===== src/rtl/if_pkg.sv =====
// Shared types and default parameters for the instruction fetch unit.
package if_pkg;
   localparam int unsigned ADDR_W = 16;
   localparam int unsigned INSTR_W = 16;
   localparam int unsigned PC_STEP = 4;
   localparam logic [ADDR_W-1:0] RESET_PC = '0;
   localparam int unsigned MEM_WORDS = 1024;

   typedef struct packed {
      logic [INSTR_W-1:0] instr;
      logic [ADDR_W-1:0]  pc;
   } fetch_entry_t;

   typedef enum logic {RUN, FAULT} fetch_state_t;
endpackage


===== src/rtl/instr_fetch_unit_if.sv =====
// Bundle of instruction-memory, redirect and decode-handshake signals.
interface instr_fetch_unit_if;
   import if_pkg::*;

   logic               fetch_en;
   logic [ADDR_W-1:0]  imem_addr;
   logic [INSTR_W-1:0] imem_rdata;
   logic               redirect_valid;
   logic [ADDR_W-1:0]  redirect_pc;
   logic               out_valid;
   logic               out_ready;
   logic [INSTR_W-1:0] out_instr;
   logic [ADDR_W-1:0]  out_pc;
   logic               fetch_fault;

   modport master (
      input  fetch_en, imem_rdata, redirect_valid, redirect_pc, out_ready,
      output imem_addr, out_valid, out_instr, out_pc, fetch_fault
   );

   modport slave (
      output fetch_en, imem_rdata, redirect_valid, redirect_pc, out_ready,
      input  imem_addr, out_valid, out_instr, out_pc, fetch_fault
   );
endinterface


===== src/rtl/fetch_buf2.sv =====
// Two-entry fetch FIFO; the head register doubles as the registered output
// and keeps its last contents when the buffer drains.
module fetch_buf2
   import if_pkg::*;
(
   input  logic         clk,
   input  logic         rst,
   input  logic         push,
   input  logic         pop,
   input  logic         flush,
   input  fetch_entry_t din,
   output logic [1:0]   count,
   output logic         head_valid,
   output fetch_entry_t head
);
   fetch_entry_t head_q, head_d, tail_q, tail_d;
   logic         head_vld_q, head_vld_d, tail_vld_q, tail_vld_d;

   always_ff @(posedge clk or negedge rst) begin
      if (!rst) begin
         head_q     <= '0;
         tail_q     <= '0;
         head_vld_q <= 1'b0;
         tail_vld_q <= 1'b0;
      end else begin
         head_q     <= head_d;
         tail_q     <= tail_d;
         head_vld_q <= head_vld_d;
         tail_vld_q <= tail_vld_d;
      end
   end

   always_comb begin
      head_d     = head_q;
      tail_d     = tail_q;
      head_vld_d = head_vld_q;
      tail_vld_d = tail_vld_q;
      if (flush) begin
         head_vld_d = 1'b0;
         tail_vld_d = 1'b0;
      end else begin
         if (pop && head_vld_q) begin
            if (tail_vld_q) begin
               head_d     = tail_q;
               tail_vld_d = 1'b0;
            end else begin
               head_vld_d = 1'b0;
            end
         end
         // Occupancy after the pop decides which slot the new entry lands in.
         if (push) begin
            if (!head_vld_d) begin
               head_d     = din;
               head_vld_d = 1'b1;
            end else begin
               tail_d     = din;
               tail_vld_d = 1'b1;
            end
         end
      end
   end

   assign count      = {1'b0, head_vld_q} + {1'b0, tail_vld_q};
   assign head_valid = head_vld_q;
   assign head       = head_q;
endmodule


===== src/rtl/instr_fetch_unit.sv =====
// Fetch stage: PC register, RUN/FAULT state machine and push/redirect
// arbitration in front of a two-entry output buffer.
module instr_fetch_unit #(
   parameter logic [if_pkg::ADDR_W-1:0] RESET_PC  = if_pkg::RESET_PC,
   parameter int unsigned               MEM_WORDS = if_pkg::MEM_WORDS
) (
   input logic                clk,
   input logic                rst,
   instr_fetch_unit_if.master bus
);
   import if_pkg::*;

   localparam int unsigned MemLimit = MEM_WORDS * PC_STEP;

   logic [ADDR_W-1:0] pc_q, pc_d;
   fetch_state_t      state_q, state_d;
   logic              pop, push, flush, in_range, fetch_slot, head_valid;
   logic [1:0]        count;
   fetch_entry_t      head, din;

   always_ff @(posedge clk or negedge rst) begin
      if (!rst) begin
         pc_q    <= RESET_PC;
         state_q <= RUN;
      end else begin
         pc_q    <= pc_d;
         state_q <= state_d;
      end
   end

   // Widen before comparing: the limit may equal 2^ADDR_W.
   assign in_range   = {{(32-ADDR_W){1'b0}}, pc_q} < MemLimit;
   assign pop        = head_valid & bus.out_ready;
   assign fetch_slot = (state_q == RUN) & bus.fetch_en & ~bus.redirect_valid &
                       ((count != 2'd2) | pop);
   assign push       = fetch_slot & in_range;
   assign flush      = bus.redirect_valid;
   assign din        = '{instr: bus.imem_rdata, pc: pc_q};

   always_comb begin
      pc_d    = pc_q;
      state_d = state_q;
      if (bus.redirect_valid) begin
         pc_d    = {bus.redirect_pc[ADDR_W-1:2], 2'b00};
         state_d = RUN;
      end else if (push) begin
         pc_d = pc_q + ADDR_W'(PC_STEP);
      end else if (fetch_slot) begin
         state_d = FAULT;
      end
   end

   fetch_buf2 u_buf (
      .clk        (clk),
      .rst        (rst),
      .push       (push),
      .pop        (pop),
      .flush      (flush),
      .din        (din),
      .count      (count),
      .head_valid (head_valid),
      .head       (head)
   );

   assign bus.imem_addr   = pc_q;
   assign bus.out_valid   = head_valid;
   assign bus.out_instr   = head.instr;
   assign bus.out_pc      = head.pc;
   assign bus.fetch_fault = (state_q == FAULT);
endmodule


===== src/flat_wrapper.sv =====
// flat-port wrapper written by rule: the top's interface ports become plain ports
module instr_fetch_unit_flat import if_pkg::*;
#(
   parameter logic [if_pkg::ADDR_W-1:0] RESET_PC  = if_pkg::RESET_PC,
   parameter int unsigned               MEM_WORDS = if_pkg::MEM_WORDS
)
  (clk, rst, bus_fetch_en, bus_imem_rdata, bus_redirect_valid, bus_redirect_pc, bus_out_ready, bus_imem_addr, bus_out_valid, bus_out_instr, bus_out_pc, bus_fetch_fault);
  instr_fetch_unit_if bus_i ();
  input logic clk;
  input logic rst;
  input wire logic [$bits(bus_i.fetch_en)-1:0] bus_fetch_en;
  input wire logic [$bits(bus_i.imem_rdata)-1:0] bus_imem_rdata;
  input wire logic [$bits(bus_i.redirect_valid)-1:0] bus_redirect_valid;
  input wire logic [$bits(bus_i.redirect_pc)-1:0] bus_redirect_pc;
  input wire logic [$bits(bus_i.out_ready)-1:0] bus_out_ready;
  output wire logic [$bits(bus_i.imem_addr)-1:0] bus_imem_addr;
  output wire logic [$bits(bus_i.out_valid)-1:0] bus_out_valid;
  output wire logic [$bits(bus_i.out_instr)-1:0] bus_out_instr;
  output wire logic [$bits(bus_i.out_pc)-1:0] bus_out_pc;
  output wire logic [$bits(bus_i.fetch_fault)-1:0] bus_fetch_fault;
  assign bus_i.fetch_en = bus_fetch_en;
  assign bus_i.imem_rdata = bus_imem_rdata;
  assign bus_i.redirect_valid = bus_redirect_valid;
  assign bus_i.redirect_pc = bus_redirect_pc;
  assign bus_i.out_ready = bus_out_ready;
  assign bus_imem_addr = bus_i.imem_addr;
  assign bus_out_valid = bus_i.out_valid;
  assign bus_out_instr = bus_i.out_instr;
  assign bus_out_pc = bus_i.out_pc;
  assign bus_fetch_fault = bus_i.fetch_fault;
  instr_fetch_unit #(.RESET_PC(RESET_PC), .MEM_WORDS(MEM_WORDS)) u_core (.clk(clk), .rst(rst), .bus(bus_i));
endmodule

===== config.mk =====
export PLATFORM = ihp-sg13g2
export DESIGN_NAME = instr_fetch_unit_flat
export DESIGN_NICKNAME = d
export VERILOG_FILES = /design/src/rtl/if_pkg.sv /design/src/rtl/instr_fetch_unit_if.sv /design/src/rtl/fetch_buf2.sv /design/src/rtl/instr_fetch_unit.sv /design/src/flat_wrapper.sv
export SDC_FILE = /design/constraint.sdc
export NUM_CORES = 1
export LEC_CHECK = 0
export BUFFER_PORTS_ARGS = -buffer_cell sg13g2_buf_4
export CAP_MARGIN = 20
export CORE_ASPECT_RATIO = 0.7
export CORE_MARGIN = 20
export CORE_UTILIZATION = 28
export CTS_CLUSTER_DIAMETER = 40
export CTS_CLUSTER_SIZE = 8
export DETAILED_ROUTE_END_ITERATION = 16
export PLACE_DENSITY = 0.45
export SLEW_MARGIN = 20
export SYNTH_ARGS = -nofsm -noshare
export SYNTH_HDL_FRONTEND = slang
export SYNTH_SLANG_ARGS = --single-unit

===== constraint.sdc =====
create_clock -name clk -period 1.2 [get_ports clk]
set_input_delay 0.06 -clock clk [delete_from_list [all_inputs] [get_ports clk]]
set_output_delay 0.06 -clock clk [all_outputs]
set_load 0.01 [all_outputs]

* After elaboration in Yosys (flattened, before gate mapping)
Cells that the tools add are included.
** Word-level totals
- Bits in writable memories :: 0
- Register bits :: 83
- Bits in latches :: 0
- Memory bits (read-only) :: 0
- Logic and storage cells :: 44
- Input port bits :: 37
- Output and inout port bits :: 50
- Memories kept :: 0
** Operators by class
- Magnitude comparators :: 1
- Multipliers :: 0
- Bitwise gates (word level) :: 8
- Add/subtract/negate cells :: 2
- Eq/ne operators :: 2
- Divide/modulo/power cells :: 0
- Reduce and logical (&&, ||, !) cells :: 5
- Mux-type cells :: 18
- Shifts and indexed selects :: 0
** Operators by type and width (count)
- 2-to-1 mux 32 bit :: 4
- 2-to-1 mux 16 bit :: 2
- adder 16 x 3 -> 16 bit, second input constant :: 1
- < comparator 16 x 13 -> 1 bit, second input constant :: 1
- 2-to-1 mux 1 bit :: 12
- AND 1 bit :: 5
- inequality test 2 bit, second input constant :: 2
- nonzero test 2 bit :: 2
- AND reduction 3 bit :: 1
- adder 1 x 1 -> 2 bit :: 1
- NOT 1 bit :: 2
- AND reduction 2 bit :: 1
- logical AND 1 bit :: 1
- OR 1 bit :: 1

* Logic depth before layout (Yosys ltp)
Gate-level depths: netlist (run 1).
- Word-level depth :: 7
- Gate-level depth with buffers :: 8

* Cells and area by module
From an unflattened synthesis (run 1), not the netlist that was laid out.
** Unflattened totals
- Cells, all modules :: 390
- Area, all modules :: 7466.3 sq um
** Modules (own cells, without submodules)
- fetch_buf2 :: cells an instance 274, instances 1, area an instance 5659.1 sq um, sequential area each 3233.3 sq um
- instr_fetch_unit :: cells an instance 116, instances 1, area an instance 1807.1 sq um, sequential area each 734.8 sq um

* Least setup slack after synthesis (run 1)
OpenSTA, ideal clock, no wires.
- Path type :: flip-flop to flip-flop
- From :: register u_core.pc_q[12], in the netlist u_core.bus.imem_addr[12]
- To :: register u_core.u_buf.tail_q[22] in the netlist's numbering
- Data arrival time :: 1118 ps
- Slack :: -39 ps
- Cell stages (with the launch flop) :: 6
- Required time :: 1078 ps
- Path buffers :: 1
- Cells stage by stage :: dfrbpq_1 > nor4_2 > nand4_1 > nor2_2 > buf_8 > mux2_1
** Between the ends
- Longest elaborated chain between the ends :: 3
** RTL lines
- from (decl) :: RTL line instr_fetch_unit.sv:15 : logic [ADDR_W-1:0] pc_q, pc_d;
- from (signal assigned) :: RTL line instr_fetch_unit.sv:26 : pc_q <= pc_d;
- < comparator 16 x 13 -> 1 bit :: RTL line instr_fetch_unit.sv:32 : assign in_range = {{(32-ADDR_W){1'b0}}, pc_q} < MemLimit;
- AND 1 bit :: RTL line instr_fetch_unit.sv:36 : assign push = fetch_slot & in_range;
- AND reduction 3 bit (no line)
- to (signal assigned) :: RTL line fetch_buf2.sv:27 : tail_q <= tail_d;
- to (decl) :: RTL line fetch_buf2.sv:16 : fetch_entry_t head_q, head_d, tail_q, tail_d;
No other way between the ends.
A chain may end at the register's enable or synchronous reset.

* Worst setup path in the final report (run 1)
- From :: register u_core.pc_q[15], in the netlist u_core.bus.imem_addr[15]
- To :: register u_core.u_buf.tail_q[9] in the netlist's numbering
Same word-level chain as after synthesis.

==> results_dict.tcl, run 1 <==
set metrics [dict create \
    status "complete, but fails checks" \
    violations "max-fanout violations, negative setup slack" \
    fp.dieH_um 172.6 \
    p_clk_frac 0.362 \
    core_um2 24310 \
    fin_nets 604 \
    drt_iter0_markers 151 \
    drc 0 \
    wl_metal2_mm 7.808 \
    grt_max_degree 17 \
    p_sw_frac 0.1826 \
    whs_ns 0.03076 \
    worst_slack_ns -0.008099 \
    worstSkewPairLatency_ns 0.29 \
    grt_pass1_vias 3581 \
    drv_fanout 1 \
    dieArea_um2 39600 \
    p_per_area_nw_per_um2 806.6 \
    min_period_over_period 1.007 \
    syn_inst 376 \
    path_class "reg -> reg" \
    min_from "bus_fetch_en" \
    layout_commonest_cell "buf_4" \
    relSlewSlack 0.9002 \
    portBuffers 82 \
    antenna_found_initial 0 \
    finalMaxSlewViolations 0 \
    p_comb_frac 0.141 \
    cts_made_buffers 17 \
    synth_warnings 1 \
    worst_ep_required_time_ns 1.37 \
    critPathMaxFanout 5 \
    grt_util_all_layers 0.05608 \
    num_vias 3310 \
    avgSynthCellArea_um2 18.71 \
    p_total_mw 8.346 \
    p_int_mw 6.821 \
    ys_types 27 \
    metal4WireLength_um 223 \
    grt_pass1_wl_mm 24.60 \
    ys_seq_area_frac 0.5432 \
    rsz0062_at_grt "yes" \
    routabilityCongestion 0.5052 \
    critPathArrivalTime_ns 1.38 \
    clk_pin_slew_ns 0.03 \
    synth-seq-cells 78 \
    critPathLaunchType "flip-flop" \
    fin_crit_ns 1.208 \
    critPathCaptureType "flip-flop" \
    cts_buffer_depth 2 \
    numClockSinks 78 \
    max_freq_mhz 827.7 \
    design_area_um2 10350 \
    num_io_pins 87 \
    max-cap-violations 0 \
    rows 34 \
    fp.dieW_um 229.4 \
    avgViaCountPerCell 5.707 \
    place_worst_setup_slack_ns -0.04551 \
    critPathLaunch "u_core.bus.imem_addr[15]" \
    routedWlPerCell_um 27.71 \
    tapcell.inserted 0 \
    drt_wl_total_mm 16.07 \
    finalHoldViolations 0 \
    p_seq_frac 0.497 \
    dr_wl_metal3_mm 8.043 \
    leakagePower_nw 958.7 \
    reg2reg_from "u_core.bus.imem_addr[15]" \
    worst_slew_pin_slew_ns 0.2503 \
    start_util 0.2894 \
    cts_root_buf "buf_8" \
    final_core_util 0.4257 \
    mostFrequentLayoutCells "buf_4 (86), dfrbpq_1 (76), buf_1 (69)" \
    hpwlAfterDp_mm 12.29 \
    placed_area_um2 8718 \
    netlist_area_um2 7034 \
    drtPass1Iterations 4 \
    setup_viol 3 \
    htreeDepth 4 \
    irDropWorstVdd_mv 13.16 \
    finClkSkew_ns 0.003064 \
    min_path_type "in -> reg" \
    drive_above_1_share 0.2466 \
    antennaDiodeCount 0 \
    routed.top_layer "Metal4" \
    ant_nets 0 \
    area_delta_synth_final_pct 47.10 \
    cts_tree "done" \
    switching_power_mw 1.524 \
    gr-total-overflow 0 \
]
power by group through the flow:
| stage | logic (mW) | registers, mW | clock network (mW) |
|---|---|---|---|
| after floorplan | 0.350 | 4.21 | 0 |
| after global placement | 1.13 | 4.19 | 0 |
| after detailed placement | 1.13 | 4.19 | 0 |
| after CTS | 1.20 | 4.16 | 3.08 |
| after global routing | 1.30 | 4.18 | 3.19 |
| final | 1.17 | 4.15 | 3.02 |
path summary, 6_finish.rpt:
path	to	slack, ns	cells past startpoint
min reg2reg	u_core.u_buf.tail_q[13]	0.28	1
min	u_core.bus.fetch_fault	0.03	4
max in group asynchronous	u_core.u_buf.head[12]	0.75	3
max reg2reg	u_core.u_buf.tail_q[9]	-0.008	6
max	u_core.u_buf.tail_q[9]	-0.008	6
min in group asynchronous	u_core.u_buf.tail_q[14]	0.09	2
sequential cells by signal, indices dropped and copies added (netlist names):
name,cells
u_core.bus.fetch_fault,1
u_core.bus.imem_addr,14
u_core.u_buf.head,31
u_core.u_buf.head_valid,1
u_core.u_buf.tail_q,30
u_core.u_buf.tail_vld_q,1
Yosys cell counts (all sizes together):
master	number	area, um2
dfrbpq	78	3821
and2	37	335.7
buf	35	283.0
inv	35	190.5
mux2	32	580.6
a221oi	27	391.9
and3	27	342.9
or3	27	342.9
nand2	15	108.9
o21ai	10	90.72
nand3	9	81.65
a21oi	8	72.58
nor2b	7	63.50
a22oi	5	54.24
nor2	5	39.92
or4	5	72.58
and4	3	43.55
nand2b	3	27.22
nor3	3	27.22
nand4	2	21.77
nand3b	1	12.70
nor4	1	21.77
tielo	1	7.258
per-stage QoR:
step / setup TNS, ns / cells
after CTS: -0.0003180 / 572
after global routing: -1.348 / 580
after detailed placement: -0.6684 / 507
after global placement: -0.3660 / 507
after floorplan: -0.04113 / 377
final: -0.01765 / 580
metal layers:
metal,global-route usage,vias to the layer above
Metal1,-,1779
Metal2,0.1280,1493
Metal3,0.09927,38
Metal4,0,0
Metal5,0,-
cells by family (layout without fill, tap and decap cells):
| family | after synthesis | count (layout) | share of synthesized area |
|---|---|---|---|
| other | 1 | 2 | 0.001032 |
| DFF | 78 | 78 | 0.5432 |
| AOI/OAI and AO/OA | 50 | 50 | 0.08664 |
| buffers and inverters | 70 | 273 | 0.06732 |
| and+or+nand+nor | 145 | 145 | 0.2192 |
| muxes | 32 | 32 | 0.08254 |
final cells by class:
| cell class | instances | area (um2) |
|---|---|---|
| fillers | 1475 | 13960 |
| clock inverters | 2 | 10.89 |
| multi-input cells | 227 | 2742 |
| clock buffers | 30 | 843.7 |
| inverters | 35 | 190.5 |
| flip-flops and latches | 78 | 3825 |
| tie cells | 2 | 14.52 |
| repair buffers | 206 | 2722 |
worst max-delay path, cell delays in order, from the launching register on:
cell	delay (ns)
dfrbpq_2	0.19
nor4_2	0.17
and4_2	0.29
buf_1	0.11
nand2b_2	0.07
buf_4	0.11
mux2_1	0.15
timing repair:
action                     4_1_cts  5_1_grt
setup endpoints to repair       35       51
hold endpoints to repair        33        1
setup buffers                    3        7
pin swaps                        5        9
hold buffers                    30        1
resized for setup                5       26
Power figures use the tool's default switching activity.
==> run 2: changes to the inputs <==
ABC_AREA = 1   (was default)
PLACE_DENSITY = 0.48   (was 0.45)
clock period = 1.08 ns   (was 1.2 ns; I/O delays follow)
==> run 2 against run 1 <==
  * The run still ends with max-fanout violations, negative setup slack unresolved
  * Critical path type unchanged
  * Die area down 9.0%
  * Critical path depth up 2
  * Critical endpoint is now u_core.u_buf.head[9]
  * Core utilization up 4.7 points
  * Clock power up 12%
  * Maximum frequency up 5.3%
  * Non-clock buffer count down 3
  * Global-route usage down 0.11 points
  * Power up 14%
  * Routed wire length down 8.8%
==> results_dict.tcl, run 2 <==
set metrics [dict create \
    tapcell.inserted 0 \
    layout_commonest_cell "buf_4" \
    regArea_um2 3828 \
    cts_root_buf "buf_8" \
    grt_pass1_vias 3274 \
    critPathArrivalTime_ns 1.31 \
    p_per_area_nw_per_um2 935.9 \
    fin_crit_ns 1.147 \
    clk_pin_slew_ns 0.03 \
    worstSkewPairLatency_ns 0.29 \
    relSlewSlack 0.9062 \
    endpoint "u_core.u_buf.head[9]" \
    path_class "reg -> reg" \
    syn_inst 315 \
    yosysTopAreaCell "dfrbpq_1" \
    routed.top_layer "Metal4" \
    min_path_type "in -> reg" \
    finalMaxSlewViolations 0 \
    antennaDiodeCount 0 \
    gr-total-overflow 0 \
    leakagePower_nw 817.8 \
    num_vias 2920 \
    grt_pass1_wl_mm 22.06 \
    critPathLaunch "u_core.bus.imem_addr[15]" \
    ff2ff_path_depth 8 \
    drive_above_1_share 0.4019 \
    drt_iter0_markers 114 \
    metal4WireLength_um 67 \
    cts_buffer_depth 2 \
    grt_util_all_layers 0.05499 \
    critPathCaptureType "flip-flop" \
    netlist_area_um2 6245 \
    rr_endpoint "u_core.u_buf.head[9]" \
    dieArea_um2 36040 \
    cts_made_buffers 17 \
    routedWlPerCell_um 27.67 \
    cts_tree "done" \
    avgSynthCellArea_um2 19.83 \
    worst_slew_pin_slew_ns 0.2352 \
    min_period_over_period 1.062 \
    fin_nets 554 \
    synth_warnings 1 \
    area_delta_synth_final_pct 63.04 \
    core_um2 21540 \
    n_fill_cell 1223 \
    synth_top_area_share 0.6120 \
    rsz0062_at_grt "yes" \
    routabilityCongestion 0.4954 \
    mostFrequentLayoutCells "buf_4 (84), dfrbpq_1 (74), buf_1 (61)" \
    irDropWorstVdd_mv 28.46 \
    worst_ep_required_time_ns 1.24 \
    reg2reg_from "u_core.bus.imem_addr[15]" \
    drv_fanout 1 \
    finalHoldViolations 0 \
    avgViaCountPerCell 5.509 \
    ys_seq_area_frac 0.6120 \
    placed_area_um2 8034 \
    r2r_slack_ns -0.07 \
    start_util 0.2899 \
    largest_register_ff_count 31 \
    rows 32 \
    numClockSinks 78 \
    drt_wl_total_mm 14.67 \
    finClkSkew_ns 0.003506 \
    drtPass1Iterations 4 \
    num_io_pins 87 \
    place_worst_setup_slack_ns -0.1061 \
    htreeDepth 4 \
    wl_metal2_mm 7.734 \
    synth.most_common_cell "dfrbpq_1" \
    ys.flop_type "dfrbpq_1" \
    multi_input_area_um2 2234 \
    ant_nets 0 \
    fp.dieH_um 165.0 \
    violations "max-fanout violations, negative setup slack" \
    max-cap-violations 0 \
    design_area_um2 10180 \
    synth-seq-cells 78 \
    hpwlAfterDp_mm 10.85 \
    status "complete, but fails checks" \
    critPathLaunchType "flip-flop" \
    dr_wl_metal3_mm 6.864 \
    portBuffers 82 \
    drc 0 \
    fp.dieW_um 218.5 \
    worst_slack_ns -0.06743 \
    p_total_mw 9.530 \
    ys_types 25 \
    critPathMaxFanout 8 \
    antenna_found_initial 0 \
    ys_top_cells_by_area "dfrbpq_1 (61%), a22oi_1 (6.1%), mux2_1 (5.8%)" \
    max_freq_mhz 871.5 \
    synth_commonest_cells "dfrbpq_1 (78), nor2_1 (40), a21oi_1 (39), a22oi_1 (35), mux2_1 (20)" \
    grt_max_degree 17 \
    setup_viol 62 \
]
==> run 2: cell count changes after synthesis, sizes merged, moves of 27 or more <==
cell | previous run | this run
a22oi | 5 | 35
a21oi | 8 | 39
nor2 | 5 | 42
or3 | 27 | 0
and3 | 27 | 0
and2 | 37 | 0
==> run 2: through the flow <==
stage	std cells	utilization	setup TNS (ns)	hold WS, ns
after global placement	452	0.3730	-1.697	0.2338
after detailed placement	452	0.3730	-2.615	0.2357
after floorplan	316	-	-1.017	0.1510
final	530	0.4727	-2.457	0.04597
after global routing	530	0.4727	-10.27	0.04898
after CTS	523	0.4509	-2.278	0.02694
==> run 2: worst min path at each step <==
stage	from	end	slack [ns]	cells past startpoint
floorplan	rst	u_core.bus.fetch_fault	0.15	0
CTS	bus_redirect_valid	u_core.u_buf.head_valid	0.03	3
global placement	bus_redirect_pc[13]	u_core.bus.imem_addr[13]	0.23	3
detailed placement	bus_redirect_pc[15]	u_core.bus.imem_addr[15]	0.24	3
global route	bus_redirect_valid	u_core.u_buf.tail_vld_q	0.05	3
finish	bus_redirect_valid	u_core.u_buf.tail_vld_q	0.05	3
==> run 2: report_power, final <==
| part | switching, mW | internal, mW |
|---|---|---|
| clock network | 1.01 | 2.35 |
| logic | 0.568 | 0.836 |
| registers | 0.226 | 4.53 |
| total | 1.81 | 7.72 |
==> run 2: kinds of logic (layout without fill, tap and decap cells) <==
group           Yosys count  count (layout)  share of synthesized area
compound gates           90              90                     0.1416
other cells               1               2                   0.001162
xor+xnor                  5               5                    0.01162
buf+inv                  41             255                    0.06829
mux                      20              20                    0.05812
simple gates             80              80                     0.1072
flops                    78              78                     0.6120
==> run 2: critical path, cell delays in order, from the launching register on <==
cell and delay, ns:
dfrbpq_2 0.18, or4_1 0.23, nor2_2 0.13, nand2_2 0.09, inv_2 0.05, buf_8 0.09
buf_16 0.08, a22oi_1 0.07, a21oi_1 0.09
==> run 2: repair_timing <==
action,CTS,global route
hold buffers,31,0
gates resized for setup,40,55
pin swaps,6,7
setup endpoints to repair,61,76
endpoints found under the hold margin,49,0
setup buffers,8,9
==> run 2: per-layer routing <==
layer,vias up,global-route usage
Metal2,1332,0.1249
Metal5,-,0
Metal1,1580,-
Metal4,0,0
Metal3,8,0.09813
==> run 2: final cells by class <==
type / count / area share
Timing Repair Buffer: 203 / 0.3070
Clock inverter: 2 / 0.001069
Tie cell: 2 / 0.001426
Clock buffer: 30 / 0.08286
Inverter: 20 / 0.01230
Sequential cell: 78 / 0.3760
Multi-Input combinational cell: 195 / 0.2194
==> run 3: changes to the inputs <==
ABC_AREA = default   (was 1)
PLACE_DENSITY = 0.47   (was 0.48)
==> run 3 against run 2 <==
  * The flow still finishes with violations (max-fanout violations, negative setup slack)
  * Non-clock buffer count is 12 higher
  * Core utilization is 3.2 points lower
  * Clock skew hardly changed
  * Register-to-register slack worse by 0.09 ns
  * Sequential cell count stayed put
  * Cell count is 11% higher
  * Setup slack worse by 0.090 ns
  * Critical path type unchanged
  * Largest power group unchanged
==> results_dict.tcl, run 3 (synthesized netlist as in run 1, its figures left out) <==
set metrics [dict create \
    cts_buffer_depth 2 \
    area_delta_synth_final_pct 52.33 \
    fin_crit_ns 1.238 \
    crit_family "simple AND/OR/NAND/NOR gates" \
    drt_iter0_markers 121 \
    max_freq_mhz 808.0 \
    clk_pin_slew_ns 0.03 \
    n_fill_cell 1435 \
    rows 34 \
    cts_made_buffers 17 \
    irDropWorstVdd_mv 22.14 \
    drtPass1Iterations 4 \
    finalHoldViolations 0 \
    cts_tree "done" \
    critPathMaxFanout 8 \
    worst_slack_ns -0.1576 \
    worstPathCellList "nor4_2, and4_2, buf_8, buf_16, buf_16, buf_1, and3_1, or3_1" \
    status "complete, but fails checks" \
    avgViaCountPerCell 5.586 \
    grt_util_all_layers 0.05635 \
    max-cap-violations 0 \
    dieArea_um2 39600 \
    layout_commonest_cell "buf_4" \
    worst_slew_pin_slew_ns 0.2629 \
    slowest_delay_ns 0.24 \
    design_area_um2 10720 \
    gr-total-overflow 0 \
    worstSkewPairLatency_ns 0.29 \
    min_period_over_period 1.146 \
    leakagePower_nw 946.0 \
    rsz0062_at_grt "yes" \
    num_io_pins 87 \
    critPathArrivalTime_ns 1.42 \
    finClkSkew_ns 0.003771 \
    violations "max-fanout violations, negative setup slack" \
    relSlewSlack 0.8951 \
    whs_ns 0.1022 \
    critPathLaunchType "flip-flop" \
    drv_fanout 1 \
    path_buf_inv 4 \
    drive_above_1_share 0.2699 \
    cts_root_buf "buf_8" \
    portBuffers 82 \
    worst_ep_required_time_ns 1.26 \
    critPathCaptureType "flip-flop" \
    drt_wl_total_mm 16.12 \
    finalNonFillerCells 589 \
    routabilityCongestion 0.5005 \
    grt_pass1_wl_mm 25.18 \
    start_util 0.2894 \
    min_path_type "in -> reg" \
    regArea_um2 3828 \
    tapcell.inserted 0 \
    fp.dieH_um 172.6 \
    setup_viol 72 \
    fin_nets 613 \
    ant_nets 0 \
    slowest_stage "and4_2" \
    cpMostUsedCell "buf_16" \
    grt_max_degree 17 \
    placed_area_um2 8823 \
    num_vias 3290 \
    path_class "reg -> reg" \
    hpwlAfterDp_mm 12.30 \
    routedWlPerCell_um 27.37 \
    finalMaxSlewViolations 0 \
    fp.dieW_um 229.4 \
    p_per_area_nw_per_um2 866.7 \
    core_um2 24310 \
    multi_input_area_um2 2781 \
    mostFrequentLayoutCells "buf_4 (91), dfrbpq_1 (74), buf_1 (70)" \
    grt_pass1_vias 3703 \
    htreeDepth 4 \
    final_core_util 0.4409 \
    antenna_found_initial 0 \
    largest_register_ff_count 31 \
    dp_cells 515 \
    antennaDiodeCount 0 \
    drc 0 \
    numClockSinks 78 \
    p_total_mw 9.288 \
]
==> run 3: cell count changes in the layout (fill, tap and decap cells not counted), sizes merged, moves of 5 or more <==
| cell | change |
|---|---|
| a221oi | +26 |
| nor2 | -37 |
| buf | +11 |
| xnor2 | -5 |
| o21ai | -5 |
| mux2 | +12 |
| and2 | +37 |
| a21oi | -31 |
| a22oi | -30 |
| and3 | +27 |
| or3 | +27 |
| inv | +15 |
==> run 3: path summary, 6_finish.rpt <==
kind / from / to / slack (ns) / cells after the start
max reg2reg: u_core.bus.imem_addr[15] / u_core.u_buf.head[19] / -0.16 / 8
min: bus_redirect_valid / u_core.bus.fetch_fault / 0.10 / 5
min reg2reg: u_core.u_buf.tail_q[14] / u_core.u_buf.tail_q[14] / 0.27 / 1
max in group asynchronous: rst / u_core.u_buf.tail_q[23] / 0.33 / 4
min in group asynchronous: rst / u_core.u_buf.tail_q[27] / 0.35 / 2
max: u_core.bus.imem_addr[15] / u_core.u_buf.head[19] / -0.16 / 8
==> run 3: repair_timing <==
action                                  in CTS  in global routing
hold buffers                                32                  0
gates resized for setup                     19                 29
setup buffers                                7                  5
endpoints found under the setup margin      71                 73
hold endpoints to repair                    35                  0
pin swaps                                   21                 11
==> run 3: report_power, final <==
part | total [mW] | switching, mW | internal, mW
sequential | 4.61 | 0.176 | 4.43
combinational | 1.34 | 0.523 | 0.815
clock | 3.34 | 0.987 | 2.35
==> run 3: worst register-to-register path, stage by stage, from the launching register on <==
cell,delay (ns)
dfrbpq_2,0.18
nor4_2,0.19
and4_2,0.24
buf_8,0.11
buf_16,0.08
buf_16,0.06
buf_1,0.07
and3_1,0.11
or3_1,0.08
==> run 3: final cells by class <==
cell class,count,area share
flip-flops and latches,78,0.3573
repair buffers,215,0.2843
multi-input cells,227,0.2596
clock buffers,30,0.07873
inverters,35,0.01778
tie cells,2,0.001355
clock inverters,2,0.001016
==> run 3: stage by stage <==
step / setup TNS (ns) / setup WS (ns)
after detailed placement: -6.427 / -0.2202
final: -5.632 / -0.1576
after floorplan: -1.597 / -0.1223
after global routing: -12.26 / -0.2315
after global placement: -4.020 / -0.1042
after CTS: -6.755 / -0.1458
==> run 3: metal layers <==
| layer | up-vias | routed length [um] | track usage |
|---|---|---|---|
| Metal2 | 1477 | 8344 | 0.1304 |
| Metal5 | - | 0 | 0 |
| Metal4 | 0 | 120 | 0 |
| Metal1 | 1789 | - | - |
| Metal3 | 24 | 7658 | 0.09839 |
